$ cat src/rtl/rpn_stack_core_if.sv
// rpn_stack_core_if: operand/opcode inputs and stack/flag outputs of the RPN engine.
// master drives data_in/op; slave (the core) drives the display and status signals.
interface rpn_stack_core_if #(
    parameter int WIDTH = 8,
    parameter int DEPTH = 8
);
    logic [WIDTH-1:0]           data_in;
    logic [2:0]                 op;
    logic [WIDTH-1:0]           top;
    logic [WIDTH-1:0]           second;
    logic [$clog2(DEPTH+1)-1:0] depth;
    logic                       busy;
    logic                       carry;
    logic                       err_ovf;
    logic                       err_unf;

    modport master (
        output data_in, op,
        input  top, second, depth, busy, carry, err_ovf, err_unf
    );

    modport slave (
        input  data_in, op,
        output top, second, depth, busy, carry, err_ovf, err_unf
    );
endinterface

$ cat src/rtl/rpn_stack_core.sv
// rpn_stack_core: WIDTH-bit, DEPTH-entry RPN operand stack with key pulses and ALU.
// Define RPN_MUL_EN to build the sequential shift-add multiplier for opcode 010.
module rpn_stack_core #(
    parameter int WIDTH = 8,
    parameter int DEPTH = 8
) (
    input  logic            CLOCK_50,
    input  logic [3:0]      KEY,
    rpn_stack_core_if.slave bus
);
    localparam int DW = $clog2(DEPTH+1);

    typedef logic [WIDTH-1:0]            word_t;
    typedef logic [DEPTH-1:0][WIDTH-1:0] stack_t;

    logic rst_n;
    logic key3_unused;
    assign rst_n       = KEY[1];
    assign key3_unused = KEY[3];

    // [1:0] synchronise, [2] holds the previous level for edge detection
    logic [2:0] psh_sync, exe_sync;
    logic       psh_p, exe_p;

    always_ff @(posedge CLOCK_50 or negedge rst_n) begin
        if (!rst_n) begin
            psh_sync <= '1;
            exe_sync <= '1;
            psh_p    <= 1'b0;
            exe_p    <= 1'b0;
        end else begin
            psh_sync <= {psh_sync[1:0], KEY[0]};
            exe_sync <= {exe_sync[1:0], KEY[2]};
            psh_p    <= psh_sync[2] & ~psh_sync[1];
            exe_p    <= exe_sync[2] & ~exe_sync[1];
        end
    end

    stack_t        stk_q, stk_d;
    logic [DW-1:0] cnt_q, cnt_d;
    logic          carry_q, carry_d;
    logic          ovf_q, ovf_d;
    logic          unf_q, unf_d;

    logic          idle;
    logic          mul_done;
    word_t         mul_lo;
    logic          mul_hi_nz;

    logic          has1, has2, full;
    logic [WIDTH:0] sum, dif;
    stack_t        popped;

    assign has1   = (cnt_q != '0);
    assign has2   = (cnt_q >= DW'(2));
    assign full   = (cnt_q == DW'(DEPTH));
    assign sum    = {1'b0, stk_q[1]} + {1'b0, stk_q[0]};
    assign dif    = {1'b0, stk_q[1]} - {1'b0, stk_q[0]};
    assign popped = {word_t'(0), stk_q[DEPTH-1:1]};

`ifdef RPN_MUL_EN
    localparam int BW = $clog2(WIDTH);
    localparam logic [BW-1:0] LAST = BW'(WIDTH-1);

    typedef enum logic {S_IDLE, S_MUL} state_t;

    state_t               state_q, state_d;
    logic                 mul_go;
    logic [2*WIDTH-1:0]   mc_q, prod_q, prod_nx;
    word_t                mp_q;
    logic [BW-1:0]        bit_q;

    always_ff @(posedge CLOCK_50 or negedge rst_n) begin
        if (!rst_n) state_q <= S_IDLE;
        else        state_q <= state_d;
    end

    always_comb begin
        state_d = state_q;
        unique case (state_q)
            S_IDLE: if (mul_go) state_d = S_MUL;
            S_MUL:  if (bit_q == LAST) state_d = S_IDLE;
        endcase
    end

    assign prod_nx   = prod_q + (mp_q[0] ? mc_q : '0);
    assign idle      = (state_q == S_IDLE);
    assign mul_done  = (state_q == S_MUL) && (bit_q == LAST);
    assign mul_lo    = prod_nx[WIDTH-1:0];
    assign mul_hi_nz = |prod_nx[2*WIDTH-1:WIDTH];
    assign bus.busy  = (state_q == S_MUL);

    always_ff @(posedge CLOCK_50 or negedge rst_n) begin
        if (!rst_n) begin
            mc_q   <= '0;
            prod_q <= '0;
            mp_q   <= '0;
            bit_q  <= '0;
        end else if (mul_go) begin
            mc_q   <= {{WIDTH{1'b0}}, stk_q[1]};
            mp_q   <= stk_q[0];
            prod_q <= '0;
            bit_q  <= '0;
        end else if (state_q == S_MUL) begin
            mc_q   <= mc_q << 1;
            mp_q   <= mp_q >> 1;
            prod_q <= prod_nx;
            bit_q  <= bit_q + BW'(1);
        end
    end
`else
    assign idle      = 1'b1;
    assign mul_done  = 1'b0;
    assign mul_lo    = '0;
    assign mul_hi_nz = 1'b0;
    assign bus.busy  = 1'b0;
`endif

    always_comb begin
        stk_d   = stk_q;
        cnt_d   = cnt_q;
        carry_d = carry_q;
        ovf_d   = ovf_q;
        unf_d   = unf_q;
`ifdef RPN_MUL_EN
        mul_go  = 1'b0;
`endif
        if (mul_done) begin
            stk_d    = popped;
            stk_d[0] = mul_lo;
            cnt_d    = cnt_q - DW'(1);
            carry_d  = mul_hi_nz;
        end else if (idle && psh_p) begin
            if (full) begin
                ovf_d = 1'b1;
            end else begin
                stk_d = {stk_q[DEPTH-2:0], bus.data_in};
                cnt_d = cnt_q + DW'(1);
            end
        end else if (idle && exe_p) begin
            unique case (bus.op)
                3'b000: begin
                    if (!has2) unf_d = 1'b1;
                    else begin
                        stk_d    = popped;
                        stk_d[0] = sum[WIDTH-1:0];
                        cnt_d    = cnt_q - DW'(1);
                        carry_d  = sum[WIDTH];
                    end
                end
                3'b001: begin
                    if (!has2) unf_d = 1'b1;
                    else begin
                        stk_d    = popped;
                        stk_d[0] = dif[WIDTH-1:0];
                        cnt_d    = cnt_q - DW'(1);
                        carry_d  = dif[WIDTH];
                    end
                end
                3'b010: begin
`ifdef RPN_MUL_EN
                    if (!has2) unf_d = 1'b1;
                    else       mul_go = 1'b1;
`endif
                end
                3'b011: begin
                    if (!has2) unf_d = 1'b1;
                    else begin
                        stk_d[0] = stk_q[1];
                        stk_d[1] = stk_q[0];
                    end
                end
                3'b100: begin
                    if (!has1)     unf_d = 1'b1;
                    else if (full) ovf_d = 1'b1;
                    else begin
                        stk_d = {stk_q[DEPTH-2:0], stk_q[0]};
                        cnt_d = cnt_q + DW'(1);
                    end
                end
                3'b101: begin
                    if (!has1) unf_d = 1'b1;
                    else begin
                        stk_d = popped;
                        cnt_d = cnt_q - DW'(1);
                    end
                end
                3'b110: begin
                    if (!has1) unf_d = 1'b1;
                    else       stk_d[0] = -stk_q[0];
                end
                3'b111: begin
                    stk_d   = '0;
                    cnt_d   = '0;
                    carry_d = 1'b0;
                    ovf_d   = 1'b0;
                    unf_d   = 1'b0;
                end
            endcase
        end
    end

    always_ff @(posedge CLOCK_50 or negedge rst_n) begin
        if (!rst_n) begin
            stk_q   <= '0;
            cnt_q   <= '0;
            carry_q <= 1'b0;
            ovf_q   <= 1'b0;
            unf_q   <= 1'b0;
        end else begin
            stk_q   <= stk_d;
            cnt_q   <= cnt_d;
            carry_q <= carry_d;
            ovf_q   <= ovf_d;
            unf_q   <= unf_d;
        end
    end

    assign bus.top     = stk_q[0];
    assign bus.second  = stk_q[1];
    assign bus.depth   = cnt_q;
    assign bus.carry   = carry_q;
    assign bus.err_ovf = ovf_q;
    assign bus.err_unf = unf_q;
endmodule

$ cat src/flat_wrapper.sv
// flat-port wrapper written by rule: the top's interface ports become plain ports
module rpn_stack_core_flat 
#(
    parameter int WIDTH = 8,
    parameter int DEPTH = 8
)
  (CLOCK_50, KEY, bus_data_in, bus_op, bus_top, bus_second, bus_depth, bus_busy, bus_carry, bus_err_ovf, bus_err_unf);
  rpn_stack_core_if #(.WIDTH(WIDTH), .DEPTH(DEPTH)) bus_i ();
  input  logic CLOCK_50;
  input  logic [3:0] KEY;
  input wire logic [$bits(bus_i.data_in)-1:0] bus_data_in;
  input wire logic [$bits(bus_i.op)-1:0] bus_op;
  output wire logic [$bits(bus_i.top)-1:0] bus_top;
  output wire logic [$bits(bus_i.second)-1:0] bus_second;
  output wire logic [$bits(bus_i.depth)-1:0] bus_depth;
  output wire logic [$bits(bus_i.busy)-1:0] bus_busy;
  output wire logic [$bits(bus_i.carry)-1:0] bus_carry;
  output wire logic [$bits(bus_i.err_ovf)-1:0] bus_err_ovf;
  output wire logic [$bits(bus_i.err_unf)-1:0] bus_err_unf;
  assign bus_i.data_in = bus_data_in;
  assign bus_i.op = bus_op;
  assign bus_top = bus_i.top;
  assign bus_second = bus_i.second;
  assign bus_depth = bus_i.depth;
  assign bus_busy = bus_i.busy;
  assign bus_carry = bus_i.carry;
  assign bus_err_ovf = bus_i.err_ovf;
  assign bus_err_unf = bus_i.err_unf;
  rpn_stack_core #(.WIDTH(WIDTH), .DEPTH(DEPTH)) u_core (.CLOCK_50(CLOCK_50), .KEY(KEY), .bus(bus_i));
endmodule
$ cat config.mk
export PLATFORM = asap7
export DESIGN_NAME = rpn_stack_core_flat
export DESIGN_NICKNAME = d
export VERILOG_FILES = /design/src/rtl/rpn_stack_core_if.sv /design/src/rtl/rpn_stack_core.sv /design/src/flat_wrapper.sv
export SDC_FILE = /design/constraint.sdc
export NUM_CORES = 1
export LEC_CHECK = 0
export BUFFER_PORTS_ARGS = -buffer_cell BUFx2_ASAP7_75t_R
export CAP_MARGIN = 0
export CORE_MARGIN = 1
export CORE_UTILIZATION = 35
export CORNER = WC
export CTS_CLUSTER_DIAMETER = 8
export DETAILED_ROUTE_END_ITERATION = 10
export GPL_TIMING_DRIVEN = 0
export PLACE_DENSITY_LB_ADDON = 0.15
export SLEW_MARGIN = 40
export SYNTH_ARGS = -nofsm -noshare
export SYNTH_HDL_FRONTEND = slang
export SYNTH_SLANG_ARGS = --single-unit
$ cat constraint.sdc
# times in ps, capacitances in fF
create_clock -name CLOCK_50 -period 680 [get_ports CLOCK_50]
set_input_delay 68 -clock CLOCK_50 [delete_from_list [all_inputs] [get_ports CLOCK_50]]
set_output_delay 68 -clock CLOCK_50 [all_outputs]
set_load 3 [all_outputs]
# [After elaboration in Yosys (flattened, before gate mapping)]
# Cells that the tools add are included.
[totals] ff_bits=79 latch_bits=0 mem_bits_rw=0 romBits=0 out_inout_bits=24 word_cells=99 n_memories=0
[classes] n_addsub=5 multipliers=0 div_mod_pow=0 n_lt_le_gt_ge=1 n_eq_ne=21 n_shift=0 n_mux=31 n_bitwise=5 reduce_logical=20
[ops] cell="$mux 64" count=8
[ops] cell="$pmux 48 s5" count=1
[ops] cell="$pmux 8 s7" count=1
[ops] cell="$pmux 8 s6" count=1
[ops] cell="$mux 4" count=6
[ops] cell="$ne 3x1->1 const B" count=7
[ops] cell="$mux 16" count=1
[ops] cell="$pmux 4 s4" count=1
[ops] cell="$reduce_and 5->1" count=3
[ops] cell="$reduce_bool 7->1" count=2
[ops] cell="$eq 3x3->1 const B" count=4
[ops] cell="$reduce_and 10->1" count=1
[ops] cell="$add 8x8->9" count=1
[ops] cell="$reduce_and 9->1" count=1
[ops] cell="$reduce_bool 3->1" count=3
[ops] cell="$sub 8x8->9" count=1
[ops] cell="$mux 1" count=8
[ops] cell="$mux 8" count=1
[ops] cell="$neg 8->8" count=1
[ops] cell="$reduce_and 8->1" count=1
[ops] cell="$ne 2x1->1 const B" count=3
[ops] cell="$ne 2x2->1 const B" count=3
[ops] cell="$pmux 1 s3" count=2
[ops] cell="$reduce_bool 6->1" count=1
[ops] cell="other kinds (17)" count=21

# [Logic depth before layout (Yosys ltp)]
# Gate-level depths: netlist of run 1.
[depth] ltp_word=6 mapped_depth=10 mapped_depth_nobuf=9

# [Least setup slack after synthesis of run 1]
# OpenSTA, ideal clock, no wires.
[synth_timing] kind="register to register" start="register u_core.stk_q (netlist bit u_core.bus.top[1])" end="register u_core.carry_q, in the netlist u_core.bus.carry" t_arrival_ps=559.8 required_time_ps=640.7 slack_ps=80.9 path_stages_with_launch=11 path_buffers=1 path_cell_list="DFFASRHQNx1 BUFx2 INVx1 FAx1 MAJx2 AO221x1 OA211x2 MAJx2 MAJx2 OR3x1 AOI22x1"
[synth_between] elab_chain_cells=3 elab_cells_between_ends=5
[synth_lines] item="start, declared" line_no="rpn_stack_core.sv:39" rtl="stack_t stk_q, stk_d;"
[synth_lines] item="start signal, assigned" line_no="rpn_stack_core.sv:211" rtl="stk_q <= stk_d;"
[synth_lines] item="$sub 8x8->9 or $add 8x8->9 (tied branches)" line_no="rpn_stack_core.sv:58, rpn_stack_core.sv:57"
[synth_lines] item="$mux 1 (on tied branches)" line_no="rpn_stack_core.sv:152, rpn_stack_core.sv:143"
[synth_lines] item="$pmux 1 s3 *" line_no="rpn_stack_core.sv:141" rtl="unique case (bus.op)"
[synth_lines] item="end signal, assigned" line_no="rpn_stack_core.sv:213" rtl="carry_q <= carry_d;"
[synth_lines] item="end, declared" line_no="rpn_stack_core.sv:41" rtl="logic carry_q, carry_d;"
# Mark *: on every way between the ends. The rest lies on a longest branch, timed or not. The select of a mux whose other input is x is not followed.
# A chain may end at the register's enable or synchronous reset.

# [Final worst setup path of run 1]
# Same ends and word-level chain as after synthesis.

==> results of run 1 <==
[flip-flops by register name, summed over array words and instances, names as in the netlist]
name and flops:
u_core.exe_p 1, u_core.bus.carry 1, u_core.popped 48, u_core.exe_sync 3, u_core.bus.second 8, u_core.psh_p 1
u_core.bus.depth 4, u_core.bus.err_unf 1, u_core.bus.top 8, u_core.psh_sync 3, u_core.bus.err_ovf 1
[metrics by stage]
step	setup slack, ps	area (sq um)	total power, W	instances
finish	54.2	91.5	0.000674	810
floorplan	80.9	82.5	0.000542	638
global route	39.6	91.5	0.000700	810
global placement	64.3	88.4	0.000604	785
detailed placement	61.6	89.1	0.000609	787
CTS	56.7	91.4	0.000676	809
[cells by family after synthesis]
family | share of synthesized area [%]
other cells | 0.111
fa+ha+maj | 2.18
buf+inv | 8.57
simple gates | 15.9
compound gates | 30.3
xor+xnor | 5.07
flops | 37.9
[power breakdown]
group	switching, W	internal (W)	total [W]
combinational	0.000191	0.000204	0.000396
sequential	0.0000395	0.000170	0.000210
clock	0.0000411	0.0000272	0.0000683
total	0.000272	0.000401	0.000674
[placed cells by master, fill, tap and decap left out, types with 16 or more instances in the layout]
cell,synthesis,routed
DFFASRHQNx1,79,79
INVx1,41,41
TIEHIx1,1,79
OA211x2,60,60
AOI21x1,57,57
AO21x1,16,16
BUFx2,56,100
OR2x2,16,16
OR3x1,60,60
XNOR2x2,20,20
[critical path, cell delays in order (launching register included)]
cell	delay (ps)
DFFASRHQNx1	91
BUFx2	55
INVx1	58
FAx1	64
MAJx2	59
AO221x1	42
OA211x2	58
MAJx2	48
MAJx2	43
OR3x1	50
AOI22x1	24
[routing by layer]
layer / global-route usage [%] / vias to the layer above / part of all wire [%]
M7: 0 / - / 0
M2: 18.9 / 3484 / 42
M1: - / 2174 / -
M5: 1.77 / 0 / 1.8
M4: 1.60 / 30 / 6.7
M3: 15.9 / 276 / 50
M6: 0 / 0 / 0
[how the worst max path moves through the flow]
stage                                     startpoint                           end  slack (ps)  cells after the start
global route           u_core.bus.top[1]$_DFFE_PN0P_  u_core.bus.carry$_DFFE_PN0P_          40                     10
CTS                    u_core.bus.top[1]$_DFFE_PN0P_  u_core.bus.carry$_DFFE_PN0P_          57                     10
floorplan              u_core.bus.top[1]$_DFFE_PN0P_  u_core.bus.carry$_DFFE_PN0P_          81                     10
finish                 u_core.bus.top[1]$_DFFE_PN0P_  u_core.bus.carry$_DFFE_PN0P_          54                     10
detailed placement     u_core.bus.top[1]$_DFFE_PN0P_  u_core.bus.carry$_DFFE_PN0P_          62                     10
global placement    u_core.bus.second[1]$_DFFE_PN0P_  u_core.bus.carry$_DFFE_PN0P_          64                      9
[repair_timing]
item | 4_1_cts | 5_1_grt
setup endpoints to repair | 0 | 0
hold buffers | 6 | 1
endpoints found under the hold margin | 25 | 1
[area by class of cell]
class | count | area, sq um
clock buffers | 11 | 1.17
plain buffers | 62 | 4.99
inverters | 41 | 1.79
flip-flops and latches | 79 | 29.9
fillers | 1144 | 131
clock inverters | 5 | 0.700
repair buffers | 46 | 3.92
multi-input cells | 376 | 42.3
tie cells | 80 | 3.50
well taps | 110 | 3.21
==> results.yml, run 1 <==
status:
  outcome: "finished, final reports clean"
global_route:
  grt_pass1_wl_microns: 2850
  grt_remaining_overflow: 0
  grt_pass1_vias: 5413
  grt_max_degree: 32
  grt_use_total_pct: 7.83
min_path:
  hold_class: "in -> reg"
  holdCritStartpoint: "KEY[0]"
  whs_path_depth: 3
  worstHoldEndpoint: "u_core.psh_sync[0]$_DFF_PN1_"
power_and_ir_drop:
  ir_drop_mv: 2.19
  power_density_nw_per_um2: 7370
  p_leak_nw: 843
floorplanning:
  initial_core_util_pct: 35.6
  dieArea_sq_um: 290
  io_pins: 40
  num_rows: 55
  core_area_sq_um: 222
  chipWidth_microns: 17.0
  die_h_microns: 17.0
clocking:
  htreeDepth: 3
  ctsResizeCount: 0
  root_buffer: "BUFx4"
  cts_inserted_buffers: 9
  clk_latency_ps: 98
  clock_sinks: 79
  clk_path_buf_depth: 2
  clk_pin_slew_worst_paths_ps: 44
  cts_setup_buffers: 0
  cts_tree: "done"
synthesis:
  netlist_area_sq_um: 79.1
  ys_seq_area_share_pct: 37.9
  synth_seq_cells: 79
  synth_cell_types: 43
  synth_most_common_cell: "DFFASRHQNx1"
  ys_top_cells_by_count: "79 x DFFASRHQNx1, 60 x OA211x2, 60 x OR3x1"
  synthArstFlopShare_pct: 100
  yosysTopAreaCellShare_pct: 37.9
  syn_avg_cell_area_sq_um: 0.141
  ys.flop_type: "DFFASRHQNx1"
  synth_area_leaders: "DFFASRHQNx1 38%, OA211x2 8.8%, AOI21x1 8.4%"
  synth_cells: 560
  synth.largest_area_cell: "DFFASRHQNx1"
  yosysWarnings: 1
run:
  maxCapViolations: 0
setup_path:
  rr_worst_depth: 10
  worst_ep_required_time_ps: 747
  rrSetupSlack_ps: 54
  critical_path_class: "reg -> reg"
  path_max_fanout: 9
  endpoint_kind: "flop"
  reg2reg_to: "u_core.bus.carry$_DFFE_PN0P_"
  timing.rr.start: "u_core.bus.top[1]$_DFFE_PN0P_"
  cp.arrival_ps: 693
  startpoint_type: "flop"
layout:
  finalCoreUtilization_pct: 41.2
  synthToLayoutAreaGrowth_pct: 15.7
  nets: 713
  n_antenna_cell: 0
  drive_above_1_share_pct: 39.7
drt:
  ant_nets: 0
  m2_length_microns: 764
  vias: 5964
  m4_length_microns: 123
  m3_length_microns: 914
  totalWireLength_microns: 1840
  post-route-drc-count: 0
  wl_per_cell_microns: 2.27
  vias_per_cell: 7.36
  drtIter0Drc: 116
  drt_pass1_iterations: 4
timing:
  finalCritPeriodShare_pct: 92.0
  slew_headroom_pct: 48.2
  tightest_slew_ps: 166
  holdWs_ps: 16.7
  fin_crit_ps: 626
  finalSetupViolations: 0
  skew_ps: 9.51
  clock.fmax_ghz: 1.60
  hold_violations: 0
  rsz0062_at_grt: "no"
  maxSlewViolCount: 0
  setup-tns-final_ps: 0
placement:
  hpwl_microns: 1350
  port_buffers: 37
  gp_congestion: 0.574
Note: power is estimated with default switching activity, not from simulation.
==> run 2: changes to the inputs <==
--- a/config.mk
+++ b/config.mk
@@ -14,6 +14,7 @@
 export DETAILED_ROUTE_END_ITERATION = 10
 export GPL_TIMING_DRIVEN = 0
 export PLACE_DENSITY_LB_ADDON = 0.15
+export REMOVE_ABC_BUFFERS = 1
 export SLEW_MARGIN = 40
 export SYNTH_ARGS = -nofsm -noshare
 export SYNTH_HDL_FRONTEND = slang
==> run 2 against run 1 <==
Effect of this change:
- clock skew is 1.3 ps lower
- largest cell class unchanged
- largest power group unchanged
- global-route usage is 0.55 points lower
- first-iteration DRC count is 33% higher
==> results.yml, run 2 (same netlist as run 1, synthesis figures left out) <==
timing:
  hold_violations: 0
  slew_headroom_pct: 46.9
  setup_slack_ps: 29.6
  clock.fmax_ghz: 1.54
  finalSetupViolations: 0
  finalCritPeriodShare_pct: 95.7
  tightest_slew_ps: 170
  skew_ps: 8.21
  setup-tns-final_ps: 0
  rsz0062_at_grt: "no"
  fin_crit_ps: 650
  maxSlewViolCount: 0
layout:
  finalCoreUtilization_pct: 40.6
  synthToLayoutAreaGrowth_pct: 13.9
  fillers: 1120
  drive_above_1_share_pct: 37.4
  multi_input_area_sq_um: 42.3
  largest_reg_flops: 48
  n_antenna_cell: 0
  seq_area_sq_um: 29.9
  final_cells: 783
  final_cell_mix: "79 x DFFASRHQNx1, 79 x TIEHIx1, 60 x OR3x1, 60 x OA211x2, 57 x AOI21x1"
  nets: 686
global_route:
  grt_pass1_wl_microns: 2740
  grt_use_total_pct: 7.28
  grt_max_degree: 49
  grt_remaining_overflow: 0
  grt_pass1_vias: 5350
min_path:
  hold_class: "in -> reg"
  whs_path_depth: 3
power_and_ir_drop:
  p_leak_nw: 836
  power_density_nw_per_um2: 7230
  power_w: 0.000651
  ir_drop_mv: 2.37
floorplanning:
  io_pins: 40
  core_area_sq_um: 222
  dieArea_sq_um: 290
  die_h_microns: 17.0
  num_rows: 55
  initial_core_util_pct: 35.6
  chipWidth_microns: 17.0
drt:
  drt_pass1_iterations: 3
  vias: 5804
  post-route-drc-count: 0
  drtIter0Drc: 154
  vias_per_cell: 7.41
  ant_nets: 0
  wl_per_cell_microns: 2.15
  totalWireLength_microns: 1680
clocking:
  clk_path_buf_depth: 2
  clk_pin_slew_worst_paths_ps: 43
  clk_latency_ps: 97
  cts_inserted_buffers: 9
  htreeDepth: 3
  clock_sinks: 79
  root_buffer: "BUFx4"
  cts_tree: "done"
setup_path:
  critPathMaxStageDelay_ps: 150
  path_max_fanout: 9
  cp.arrival_ps: 721
  worst_path_most_repeated_cell: "MAJx2"
  critical_path_class: "reg -> reg"
  path_cells: "INVx1, FAx1, MAJx2, AO221x1, OA211x2, MAJx2, MAJx2, OR3x1, AOI22x1"
  startpoint_type: "flop"
  cpMaxStageDelayCell: "DFFASRHQNx1"
  rr_worst_depth: 9
  endpoint_kind: "flop"
  worst_ep_required_time_ps: 751
placement:
  hpwl_microns: 1210
  dpl.cell_count: 755
  preCtsSetupSlack_ps: -12.2
  port_buffers: 37
  gp_congestion: 0.554
status:
  outcome: "finished, final reports clean"
run:
  maxCapViolations: 0
-- run 2: stage by stage --
step                      cell area, sq um  hold slack (ps)
final                                 90.1             18.2
after global routing                  90.1             9.77
after CTS                             89.5             2.09
after detailed placement              87.2             67.9
after global placement                83.4             68.3
after floorplan                       77.5             25.2
-- run 2: timing repair --
action	in CTS	in global routing
setup buffers	1	2
hold buffers	6	1
endpoints found under the hold margin	25	5
gates resized for setup	0	1
pin swaps	0	0
endpoints found under the setup margin	7	7
-- run 2: final timing paths --
| kind | to | slack (ps) | from |
|---|---|---|---|
| setup / recovery | u_core.bus.carry$_DFFE_PN0P_ | 30 | u_core.bus.top[1]$_DFFE_PN0P_ |
| hold / removal | u_core.psh_sync[0]$_DFF_PN1_ | 18 | KEY[0] |
| setup reg to reg | u_core.bus.carry$_DFFE_PN0P_ | 30 | u_core.bus.top[1]$_DFFE_PN0P_ |
| hold reg to reg | u_core.psh_sync[1]$_DFF_PN1_ | 67 | u_core.psh_sync[0]$_DFF_PN1_ |
| max in group asynchronous | u_core.psh_sync[2]$_DFF_PN1_ | 529 | KEY[1] |
| min in group asynchronous | u_core.exe_sync[0]$_DFF_PN1_ | 28 | KEY[1] |
-- run 2: layout make-up --
class / instances / share of cell area [%]
Multi-Input combinational cell: 376 / 46.9
Sequential cell: 79 / 33.2
Timing Repair Buffer: 81 / 8.46
Tie cell: 80 / 3.88
Tap cell: 110 / 3.56
Inverter: 41 / 2.01
Clock buffer: 10 / 1.10
Clock inverter: 6 / 0.825
-- run 2: per-layer routing --
layer / up-vias / part of all wire, % / wire length, microns / track usage, %
M7: - / 0 / 0 / 0
M2: 3375 / 43 / 730 / 18.5
M4: 29 / 6.6 / 111 / 1.62
M1: 2120 / - / - / -
M5: 0 / 1.7 / 28 / 1.60
M3: 280 / 48 / 813 / 14.0
M6: 0 / 0 / 0 / 0
-- run 2: report_power, final --
part	internal [W]	switching (W)
clock network	0.0000237	0.0000419
registers	0.000170	0.0000699
logic	0.000193	0.000152
-- run 2: worst max-delay path: cells and delay by family, from the launching register on --
kind                       cells  cell delay [ps]
and+or+nand+nor                1               50
AOI/OAI and AO/OA              3              125
DFF                            1              150
adders and majority gates      4              217
buffers and inverters          1               79
